==> config.mk <==
export PLATFORM = asap7
export DESIGN_NAME = shift_seq_ctrl_flat
export DESIGN_NICKNAME = d
export VERILOG_FILES = /design/src/rtl/shift_seq_ctrl_if.sv /design/src/rtl/shift_seq_ctrl.sv /design/src/flat_wrapper.sv
export SDC_FILE = /design/constraint.sdc
export NUM_CORES = 1
export LEC_CHECK = 0
export BUFFER_PORTS_ARGS = -buffer_cell BUFx2_ASAP7_75t_R
export CAP_MARGIN = 20
export CORE_MARGIN = 1
export CORE_UTILIZATION = 45
export CORNER = BC
export DETAILED_ROUTE_END_ITERATION = 8
export PLACE_DENSITY_LB_ADDON = 0.3
export SLEW_MARGIN = 0
export SYNTH_ARGS = -nofsm -noshare
export SYNTH_HDL_FRONTEND = slang
export SYNTH_SLANG_ARGS = --single-unit
==> constraint.sdc <==
# times in ps, capacitances in fF
create_clock -name clk -period 632 [get_ports clk]
set_clock_uncertainty 5 [all_clocks]
set_input_delay 31.6 -clock clk [delete_from_list [all_inputs] [get_ports clk]]
set_output_delay 31.6 -clock clk [all_outputs]
set_load 0.5 [all_outputs]
==> src/rtl/shift_seq_ctrl_if.sv <==
// Request/response bundle between the issue stage, the shift sequencer and writeback.
// Master drives requests and consumes responses; slave is the sequencer.
interface shift_seq_ctrl_if #(
    parameter int L1 = 8,
    parameter int L2 = 8
);
    logic          req_valid;
    logic          req_ready;
    logic [1:0]    op;
    logic [L1-1:0] in1;
    logic [L2-1:0] in2;
    logic          resp_valid;
    logic          resp_ready;
    logic [L1-1:0] out;
    logic          err;

    modport master (
        output req_valid, op, in1, in2, resp_ready,
        input  req_ready, resp_valid, out, err
    );

    modport slave (
        input  req_valid, op, in1, in2, resp_ready,
        output req_ready, resp_valid, out, err
    );
endinterface

==> src/rtl/shift_seq_ctrl.sv <==
// Multi-cycle shift sequencer: shifts up to MAXSTEP positions per cycle until the amount is consumed.
// Optional macro SHIFT_SEQ_CTRL_FAST_CLAMP_EN resolves amounts >= L1 directly to DONE.
module shift_seq_ctrl #(
    parameter int L1      = 8,
    parameter int L2      = 8,
    parameter int MAXSTEP = 4
) (
    input logic             clk,
    input logic             rst,
    shift_seq_ctrl_if.slave bus
);
    localparam int CW = $clog2(L1 + 1);
    localparam int WC = (L2 > 32) ? L2 : 32;

    typedef enum logic [1:0] {
        IDLE  = 2'd0,
        SHIFT = 2'd1,
        DONE  = 2'd2
    } state_t;

    state_t        state, state_n;
    logic [L1-1:0] data_q;
    logic [L1-1:0] out_q;
    logic [CW-1:0] rem_q;
    logic [1:0]    op_q;
    logic          err_q;

    logic [CW-1:0] eff_in;
    logic [CW-1:0] step;
    logic [CW-1:0] rem_n;
    logic [L1-1:0] data_n;
    logic          direct_done;
    logic [L1-1:0] direct_out;

    // Clamp is evaluated at full amount width so large in2 values never alias after truncation.
    function automatic logic [CW-1:0] clamp_amt(input logic [L2-1:0] amt);
        logic [WC-1:0] w;
        w = WC'(amt);
        if (w >= WC'(L1)) return CW'(L1);
        return CW'(amt);
    endfunction

    function automatic logic [CW-1:0] step_amt(input logic [CW-1:0] rem);
        logic [CW-1:0] ms;
        ms = CW'(MAXSTEP);
        return (rem < ms) ? rem : ms;
    endfunction

    // SRA relies on the data MSB staying equal to the latched operand sign across steps.
    function automatic logic [L1-1:0] shift_by(input logic [1:0] o, input logic [L1-1:0] d,
                                                input logic [CW-1:0] n);
        logic signed [L1-1:0] sd;
        sd = $signed(d) >>> n;
        case (o)
            2'b00:   return d >> n;
            2'b01:   return d << n;
            default: return $unsigned(sd);
        endcase
    endfunction

    always_comb begin
        eff_in      = clamp_amt(bus.in2);
        step        = step_amt(rem_q);
        rem_n       = rem_q - step;
        data_n      = shift_by(op_q, data_q, step);
        direct_done = (bus.op == 2'b11) || (eff_in == '0);
        direct_out  = bus.in1;
`ifdef SHIFT_SEQ_CTRL_FAST_CLAMP_EN
        if ((bus.op != 2'b11) && (WC'(bus.in2) >= WC'(L1))) begin
            direct_done = 1'b1;
            direct_out  = (bus.op == 2'b10) ? {L1{bus.in1[L1-1]}} : '0;
        end
`endif
    end

    always_ff @(posedge clk) begin
        if (rst) state <= IDLE;
        else     state <= state_n;
    end

    always_comb begin
        state_n = state;
        case (state)
            IDLE:    if (bus.req_valid) state_n = direct_done ? DONE : SHIFT;
            SHIFT:   if (rem_n == '0) state_n = DONE;
            DONE:    if (bus.resp_ready) state_n = IDLE;
            default: state_n = IDLE;
        endcase
    end

    always_ff @(posedge clk) begin
        if (rst) begin
            data_q <= '0;
            out_q  <= '0;
            rem_q  <= '0;
            op_q   <= '0;
            err_q  <= 1'b0;
        end else begin
            case (state)
                IDLE: begin
                    if (bus.req_valid) begin
                        op_q   <= bus.op;
                        data_q <= bus.in1;
                        rem_q  <= eff_in;
                        err_q  <= (bus.op == 2'b11);
                        if (direct_done) out_q <= direct_out;
                    end
                end
                SHIFT: begin
                    data_q <= data_n;
                    rem_q  <= rem_n;
                    if (rem_n == '0) out_q <= data_n;
                end
                default: ;
            endcase
        end
    end

    // err is gated by DONE so a stale flag never leaks outside a response.
    always_comb begin
        bus.req_ready  = (state == IDLE);
        bus.resp_valid = (state == DONE);
        bus.err        = (state == DONE) && err_q;
        bus.out        = out_q;
    end
endmodule

==> src/flat_wrapper.sv <==
// flat-port wrapper written by rule: the top's interface ports become plain ports
module shift_seq_ctrl_flat 
#(
    parameter int L1      = 8,
    parameter int L2      = 8,
    parameter int MAXSTEP = 4
)
  (clk, rst, bus_req_valid, bus_op, bus_in1, bus_in2, bus_resp_ready, bus_req_ready, bus_resp_valid, bus_out, bus_err);
  shift_seq_ctrl_if #(.L1(L1), .L2(L2)) bus_i ();
  input logic clk;
  input logic rst;
  input wire logic [$bits(bus_i.req_valid)-1:0] bus_req_valid;
  input wire logic [$bits(bus_i.op)-1:0] bus_op;
  input wire logic [$bits(bus_i.in1)-1:0] bus_in1;
  input wire logic [$bits(bus_i.in2)-1:0] bus_in2;
  input wire logic [$bits(bus_i.resp_ready)-1:0] bus_resp_ready;
  output wire logic [$bits(bus_i.req_ready)-1:0] bus_req_ready;
  output wire logic [$bits(bus_i.resp_valid)-1:0] bus_resp_valid;
  output wire logic [$bits(bus_i.out)-1:0] bus_out;
  output wire logic [$bits(bus_i.err)-1:0] bus_err;
  assign bus_i.req_valid = bus_req_valid;
  assign bus_i.op = bus_op;
  assign bus_i.in1 = bus_in1;
  assign bus_i.in2 = bus_in2;
  assign bus_i.resp_ready = bus_resp_ready;
  assign bus_req_ready = bus_i.req_ready;
  assign bus_resp_valid = bus_i.resp_valid;
  assign bus_out = bus_i.out;
  assign bus_err = bus_i.err;
  shift_seq_ctrl #(.L1(L1), .L2(L2), .MAXSTEP(MAXSTEP)) u_core (.clk(clk), .rst(rst), .bus(bus_i));
endmodule
==> results.json, run 1 <==
{
  "viasPerCell": 7.197,
  "grt_pass1_wl_um": 861,
  "clockPowerShare_pct": 20.3,
  "max_clock_freq_mhz": 3733,
  "regArea_um2": 7.290,
  "dp_hpwl_um": 414.1,
  "internal_power_uw": 118.2,
  "grt_pass1_vias": 1864,
  "grt_setup_unrepaired": "no",
  "worstMarginPinSlew_ps": 99.16,
  "hold_path_depth": 2,
  "slew_headroom_pct": 69.01,
  "clock_latency_ps": 38,
  "io_buffers": 32,
  "drive_gt1_share_pct": 37.50,
  "antennaDiodeCount": 0,
  "power_density_nw_per_um2": 6150,
  "min_period_ps": 267.9,
  "ant_nets": 0,
  "hp-start": "rst",
  "tritoncts.num_buffers": 3,
  "drc": 0,
  "finalSetupTns_ps": 0,
  "initial_utilization_pct": 47.25,
  "synthesis.instances": 218,
  "cp_max_fo": 19,
  "place_area_um2": 28.84,
  "die_w_um": 9.606,
  "grt_max_degree": 24,
  "final_area_um2": 29.29,
  "ir_worst_vdd_uv": 1367,
  "core_area_um2": 55.11,
  "arrival_ps": 291,
  "hold_violations": 0,
  "max_cap_violations": 0,
  "multiInputGateArea_um2": 16.55,
  "drtPass1Iterations": 4,
  "setup_viol": 0,
  "synth.largest_area_cell": "DFFHQNx1",
  "io_pins": 33,
  "path_class": "register to register",
  "ys_ff_latch": 25,
  "crit_path_end_kind": "register",
  "critPathLaunchType": "register",
  "die_h_um": 9.606,
  "cts.sink_count": 25,
  "gr-usage-all-layers_pct": 7.466,
  "async_reset_ff_share_pct": 0,
  "power_leakage_nw": 17.05,
  "synth_common_cells": "DFFHQNx1, INVx1, AO21x1",
  "rows": 27,
  "tritoncts": "done",
  "reg2reg_slack_ps": 364,
  "period_share_pct": 42.39,
  "synth_fp_nets": 240,
  "areaGrowthSynthToFinish_pct": 12.49,
  "required_ps": 655,
  "cts_resized": 0,
  "rr_worst_depth": 6,
  "drtIter0Drc": 70,
  "nFillCells": 316,
  "clk_pin_slew_worst_paths_ps": 34,
  "synth_area_leaders": "DFFHQNx1, OA211x2, AO21x1, AND2x2, NAND2x1",
  "avgSynthCellArea_um2": 0.1194,
  "wl_per_cell_um": 1.857,
  "grt_overflow": 0,
  "root_buffer": "BUFx2",
  "hold_end": "u_core.state[1]",
  "clock_path_buffers": 2,
  "dr_total_vias": 2116,
  "r2r-start": "u_core.rem_q[0]",
  "htreeDepth": 1,
  "die_area_um2": 92.28,
  "seqPwrFrac_pct": 42.8,
  "synth_top_area_share_pct": 28.00,
  "power_frac_comb_pct": 36.9,
  "postCtsSetupRepairBufs": 0,
  "ys_seq_area_share_pct": 28.00,
  "place.gp.congestion": 0.5618,
  "status": "completed",
  "ys_warn_count": 1,
  "finalMaxSlewViolations": 0,
  "syn_area_um2": 26.04,
  "routed_wl_um": 546,
  "cts_hold_buffers": 0,
  "synth_cell_type_count": 28,
  "synthFlopType": "DFFHQNx1",
  "switchingPower_uw": 61.92,
  "nets": 263,
  "reg2reg_to": "u_core.bus.out[3]",
  "worstHoldPathType": "input port to register",
  "sw_frac_of_total_pct": 34.37
}
## kinds of logic (layout without fill, tap and decap cells)
kind of cell	Yosys count	count (layout)	share of synthesized area (%)
buf+inv	39	61	8.455
flops	25	25	28.00
simple gates	62	62	21.61
compound gates	92	92	41.94
## worst max path at each step
stage	startpoint	endpoint	slack, ps	cells past startpoint
final	u_core.rem_q[0]	u_core.bus.out[3]	364	6
after global routing	u_core.rem_q[0]	u_core.bus.out[3]	356	6
after CTS	u_core.rem_q[0]	u_core.bus.out[3]	366	6
after detailed placement	u_core.rem_q[0]	u_core.data_q[3]	370	6
after global placement	u_core.rem_q[0]	u_core.data_q[3]	372	6
after floorplan	u_core.state[0]	u_core.bus.out[7]	423	7
## routing by layer
| layer | global-route usage (%) | vias to the layer above | wire [µm] |
|---|---|---|---|
| M1 | - | 847 | - |
| M2 | 16.98 | 1115 | 210 |
| M3 | 14.85 | 131 | 264 |
| M4 | 3.011 | 23 | 57 |
| M5 | 1.334 | 0 | 13 |
| M6 | 0 | 0 | 0 |
| M7 | 0 | - | 0 |
## sequential cells by signal, summed over array words and instances (netlist names)
| signal | cells |
|---|---|
| u_core.bus.out | 8 |
| u_core.data_q | 8 |
| u_core.rem_q | 4 |
| u_core.op_q | 2 |
| u_core.state | 2 |
| u_core.err_q | 1 |
## worst max-delay path: stages, from the launching register on
cell and delay, ps:
DFFHQNx1 83, INVx1 52, AO21x1 33, OA22x2 21
OA211x2 26, AO221x1 25, AOI21x1 10
## power by group through the flow
stage               sequential, mW  clock [mW]  combinational, mW
floorplan                   0.0773           0             0.0578
global placement            0.0794           0             0.0660
detailed placement          0.0793           0             0.0661
CTS                         0.0771      0.0372             0.0662
global route                0.0776      0.0385             0.0692
finish                      0.0771      0.0366             0.0664
## layout make-up
type / count / area share (%)
inverter: 25 / 3.733
clock buffer: 4 / 1.543
sequential: 25 / 24.89
tap: 54 / 5.376
timing repair buffer: 32 / 7.964
multi-input combinational: 154 / 56.50
## cell usage in the layout (no fill, tap or decap), drive strengths merged, types with 2 or more instances in the layout
master and n:
BUF 36, INV 25, DFFHQN 25, AO21 23, OA211 20, AND2 16, NAND2 16, OA21 9
AOI21 9, OR3 9, AND3 8, AO32 7, OAI22 7, OR4 5, OA22 5, AOI221 5
NOR2 4, AO221 4, OR2 2
## per-stage QoR
stage	setup slack (ps)	total power [mW]	utilization (%)	hold slack, ps	cells
5_1_grt	356.4	0.1853	53.15	3.793	294
6_report	364.1	0.1801	53.15	3.978	294
2_1_floorplan	423.0	0.1351	-	34.07	218
3_3_place_gp	372.4	0.1454	52.33	36.04	290
3_5_place_dp	370.0	0.1454	52.33	35.62	290
4_1_cts	366.4	0.1806	53.15	3.843	294
Note: power is estimated with default switching activity, not from simulation.
==> run 2: changes to the inputs <==
--- a/config.mk
+++ b/config.mk
@@ -5,6 +5,7 @@
 export SDC_FILE = /design/constraint.sdc
 export NUM_CORES = 1
 export LEC_CHECK = 0
+export ABC_AREA = 1
 export BUFFER_PORTS_ARGS = -buffer_cell BUFx2_ASAP7_75t_R
 export CAP_MARGIN = 20
 export CORE_MARGIN = 1
==> constraint.sdc (replaced) <==
# times in ps, capacitances in fF
create_clock -name clk -period 228 [get_ports clk]
set_clock_uncertainty 5 [all_clocks]
set_input_delay 11.4 -clock clk [delete_from_list [all_inputs] [get_ports clk]]
set_output_delay 11.4 -clock clk [all_outputs]
set_load 0.5 [all_outputs]
==> results.json, run 2 <==
{
  "final_cell_mix": "BUFx2, AOI21x1, INVx1",
  "finalMaxSlewViolations": 0,
  "cts_hold_buffers": 17,
  "wl_m2_um": 248,
  "core_area_um2": 62.15,
  "wl_per_cell_um": 1.643,
  "clock_path_buffers": 2,
  "hold_violations": 0,
  "grt_pass1_wl_um": 988,
  "htreeDepth": 1,
  "syn_area_um2": 28.71,
  "final_common_cell": "BUFx2",
  "async_reset_ff_share_pct": 0,
  "routed_wl_um": 593,
  "dp_slack_ps": 17.58,
  "die_w_um": 9.987,
  "cp_max_fo": 9,
  "arrival_ps": 238,
  "dp_hpwl_um": 474.7,
  "required_ps": 250,
  "finalSetupTns_ps": 0,
  "drtIter0Drc": 31,
  "ys_warn_count": 1,
  "ys_ff_latch": 25,
  "min_period_ps": 215.3,
  "tritoncts.num_buffers": 3,
  "synth_area_leaders": "DFFHQNx1, AOI21x1, OAI21x1, AO21x1, NOR2x1",
  "drc": 0,
  "areaGrowthSynthToFinish_pct": 18.13,
  "power_density_nw_per_um2": 15380,
  "power_leakage_nw": 19.20,
  "gr-usage-all-layers_pct": 7.646,
  "grt_setup_unrepaired": "no",
  "synthesis.instances": 250,
  "setup_viol": 0,
  "nFillCells": 359,
  "place.gp.congestion": 0.5611,
  "critPathLaunchType": "register",
  "worstMarginPinSlew_ps": 112.2,
  "postCtsSetupRepairBufs": 0,
  "clk_pin_slew_worst_paths_ps": 31,
  "initial_utilization_pct": 46.19,
  "ant_nets": 0,
  "worst_slack_ps": 12.68,
  "max_cap_violations": 0,
  "place_area_um2": 32.38,
  "io_pins": 33,
  "rows": 29,
  "period_share_pct": 94.44,
  "synth.largest_area_cell": "DFFHQNx1",
  "synth_top_area_share_pct": 25.39,
  "viasPerCell": 6.366,
  "drive_gt1_share_pct": 32.34,
  "status": "completed",
  "grt_max_degree": 18,
  "synth_fp_nets": 272,
  "tritoncts": "done",
  "io_buffers": 32,
  "grt_pass1_vias": 2260,
  "synth_common_cells": "AOI21x1, INVx1, AO21x1",
  "die_area_um2": 99.74,
  "grt_overflow": 0,
  "drtPass1Iterations": 4,
  "routed-wl-m4_um": 47,
  "slew_headroom_pct": 64.93,
  "synthFlopType": "DFFHQNx1",
  "dr_total_vias": 2298,
  "worstHoldPathType": "input port to register",
  "path_class": "register to register",
  "root_buffer": "BUFx2",
  "max_clock_freq_mhz": 4644,
  "avgSynthCellArea_um2": 0.1148,
  "wl_m3_um": 277,
  "antennaDiodeCount": 0,
  "clock_latency_ps": 37,
  "ir_worst_vdd_uv": 3195,
  "synth_most_common_cell": "AOI21x1",
  "nets": 326,
  "crit_path_end_kind": "register",
  "whs_ps": 5.348,
  "final_area_um2": 33.91,
  "synth_cell_type_count": 29,
  "cts.sink_count": 25,
  "cts_resized": 0,
  "ys_seq_area_share_pct": 25.39,
  "die_h_um": 9.987
}
[run 2: cell count changes after synthesis, sizes merged, moves of 9 or more]
cell,previous run,this run
AOI21,9,37
OAI21,1,23
NOR2,4,24
OA211,20,3
INV,25,40
OR3,9,0
[run 2: cell families after synthesis]
kind of cell	Yosys count	share of synthesized area, %
compound gates	109	40.88
buf+inv	49	10.82
flops	25	25.39
simple gates	67	22.91
[run 2: worst paths after layout]
kind                            cells after the start                 to              start  slack, ps
worst max-delay path                                9  u_core.bus.out[4]    u_core.rem_q[2]         13
worst min-delay path                                5   u_core.data_q[0]         bus_in1[0]          5
worst max register to register                      9  u_core.bus.out[4]    u_core.rem_q[2]         13
worst min register to register                      3  u_core.bus.out[3]  u_core.bus.out[3]         43
[run 2: worst max-delay path, stage by stage, from the launching register on]
cell	delay (ps)
DFFHQNx1	55
NAND2x2	29
NOR2x2	30
INVx6	16
NAND2x2	13
AOI21x1	12
OAI21x1	8
NAND2x1	13
OAI21x1	11
AOI21x1	10
[run 2: cell type report]
type	instances	area (µm²)	share of cell area, %
clock buffer	4	0.2916	0.8598
multi-input combinational	176	18.31	54.00
tap	58	1.691	4.987
inverter	40	1.910	5.632
timing repair buffer	58	4.418	13.03
sequential	25	7.290	21.50
[run 2: through the flow]
step	utilization (%)	instances	power, mW
floorplan	-	250	0.4121
global placement	52.10	340	0.4454
detailed placement	52.10	340	0.4463
CTS	54.56	361	0.5229
global route	54.56	361	0.5382
finish	54.56	361	0.5215
[run 2: layer usage]
layer  share of wire [%]  track usage (%)  vias up
M2                    42            17.82     1216
M5                   3.2            2.271        0
M6                     0                0        0
M1                     -                -      937
M4                   7.9            2.013       20
M3                    47            14.94      125
M7                     0                0        -
[run 2: power breakdown]
| group | switching (mW) | internal [mW] |
|---|---|---|
| clock | 0.0512 | 0.0236 |
| sequential | 0.0189 | 0.192 |
| combinational | 0.137 | 0.0982 |
| total | 0.207 | 0.314 |
==> run 3: changes to the inputs <==
--- a/config.mk
+++ b/config.mk
@@ -12,7 +12,7 @@
 export CORE_UTILIZATION = 45
 export CORNER = BC
 export DETAILED_ROUTE_END_ITERATION = 8
-export PLACE_DENSITY_LB_ADDON = 0.3
+export PLACE_DENSITY_LB_ADDON = 0.08
 export SLEW_MARGIN = 0
 export SYNTH_ARGS = -nofsm -noshare
 export SYNTH_HDL_FRONTEND = slang
==> results.json, run 3 (same netlist as run 2, synthesis figures left out) <==
{
  "place.gp.congestion": 0.5421,
  "gr-usage-all-layers_pct": 7.825,
  "status": "completed",
  "final_common_cell": "BUFx2",
  "critPathLaunchType": "register",
  "finalSetupTns_ps": 0,
  "power_uw": 547.0,
  "stdcell_count": 361,
  "wl_per_cell_um": 1.690,
  "die_area_um2": 99.74,
  "htreeDepth": 1,
  "io_buffers": 32,
  "rows": 29,
  "clock_path_buffers": 2,
  "grt_overflow": 0,
  "die_w_um": 9.987,
  "critical_path.cell_chain": "NAND2x2 > NOR2x2 > INVx6 > NAND2x2 > AOI21x1 > OAI21x1 > NAND2x1 > OAI21x1 > AOI21x1",
  "max_stage_delay_ps": 55,
  "grt_max_degree": 18,
  "worstHoldPathType": "input port to register",
  "nets": 326,
  "drtIter0Drc": 23,
  "postCtsSetupRepairBufs": 0,
  "grt_pass1_vias": 2122,
  "grt_pass1_wl_um": 992,
  "arrival_ps": 238,
  "grt_setup_unrepaired": "no",
  "drc": 0,
  "cp_slowest_cell": "DFFHQNx1",
  "dr_total_vias": 2269,
  "core_area_um2": 62.15,
  "period_share_pct": 94.60,
  "worstMarginPinSlew_ps": 113.5,
  "max_clock_freq_mhz": 4637,
  "hold_violations": 0,
  "viasPerCell": 6.285,
  "finalMaxSlewViolations": 0,
  "routed_wl_um": 610,
  "crit_path_end_kind": "register",
  "cts.sink_count": 25,
  "ant_nets": 0,
  "tritoncts": "done",
  "clk_pin_slew_worst_paths_ps": 34,
  "slew_headroom_pct": 64.54,
  "power_density_nw_per_um2": 16080,
  "drive_gt1_share_pct": 32.34,
  "max_cap_violations": 0,
  "die_h_um": 9.987,
  "drtPass1Iterations": 3,
  "clock_latency_ps": 38,
  "cp_max_fo": 9,
  "power_leakage_nw": 19.40,
  "root_buffer": "BUFx2",
  "required_ps": 250,
  "io_pins": 33,
  "antennaDiodeCount": 0,
  "cts_resized": 0,
  "setup_viol": 0,
  "min_period_ps": 215.7,
  "ir_worst_vdd_uv": 3597,
  "dp_hpwl_um": 483.1,
  "path_class": "register to register",
  "areaGrowthSynthToFinish_pct": 18.49,
  "final_cell_mix": "BUFx2, AOI21x1, INVx1",
  "initial_utilization_pct": 46.19,
  "dp.cells": 340,
  "tritoncts.num_buffers": 3
}
==> run 3: repair_timing <==
| item | in CTS | in global routing |
|---|---|---|
| endpoints found under the hold margin | 21 | 0 |
| endpoints found under the setup margin | 0 | 0 |
| hold buffers | 17 | 0 |
==> run 3: cell type report <==
cell class / count / area (µm²)
Multi-Input combinational cell: 176 / 18.31
Fill cell: 362 / 28.14
Timing Repair Buffer: 58 / 4.359
Sequential cell: 25 / 7.290
Inverter: 40 / 1.910
Tap cell: 58 / 1.691
Clock buffer: 4 / 0.4520
==> run 3: path summary, 6_finish.rpt <==
check,startpoint,end,slack [ps],cells after the start
max,u_core.rem_q[2],u_core.bus.out[4],12,9
min,bus_in1[4],u_core.data_q[4],4,5
max reg2reg,u_core.rem_q[2],u_core.bus.out[4],12,9
min reg2reg,u_core.bus.out[3],u_core.bus.out[3],43,3
==> run 3: power breakdown <==
part | switching (mW) | internal, mW
clock network | 0.0541 | 0.0481
registers | 0.0202 | 0.192
logic | 0.136 | 0.0966
total | 0.210 | 0.337
==> run 3: metal layers <==
metal	wire length (µm)	vias up	track usage, %
M7	0	-	0
M6	0	0	0
M5	22	0	2.485
M4	48	24	1.684
M3	274	98	14.12
M2	265	1210	19.84
M1	-	937	-
==> run 3: worst max-delay path, delay by kind of cell (launching register included) <==
family / cells / cell delay (ps)
simple gates: 4 / 85
flops: 1 / 55
compound gates: 4 / 42
buf+inv: 1 / 15
==> run 3: through the flow <==
| stage | hold slack, ps | instance area [µm²] | util, % | worst slack (ps) |
|---|---|---|---|---|
| 2_1_floorplan | 11.97 | 28.71 | - | 29.37 |
| 3_3_place_gp | 26.53 | 32.32 | 52.01 | 17.56 |
| 3_5_place_dp | 26.76 | 32.32 | 52.01 | 18.33 |
| 4_1_cts | 2.544 | 34.02 | 54.73 | 15.01 |
| 5_1_grt | 2.514 | 34.02 | 54.73 | 7.473 |
| 6_report | 4.106 | 34.02 | 54.73 | 12.32 |
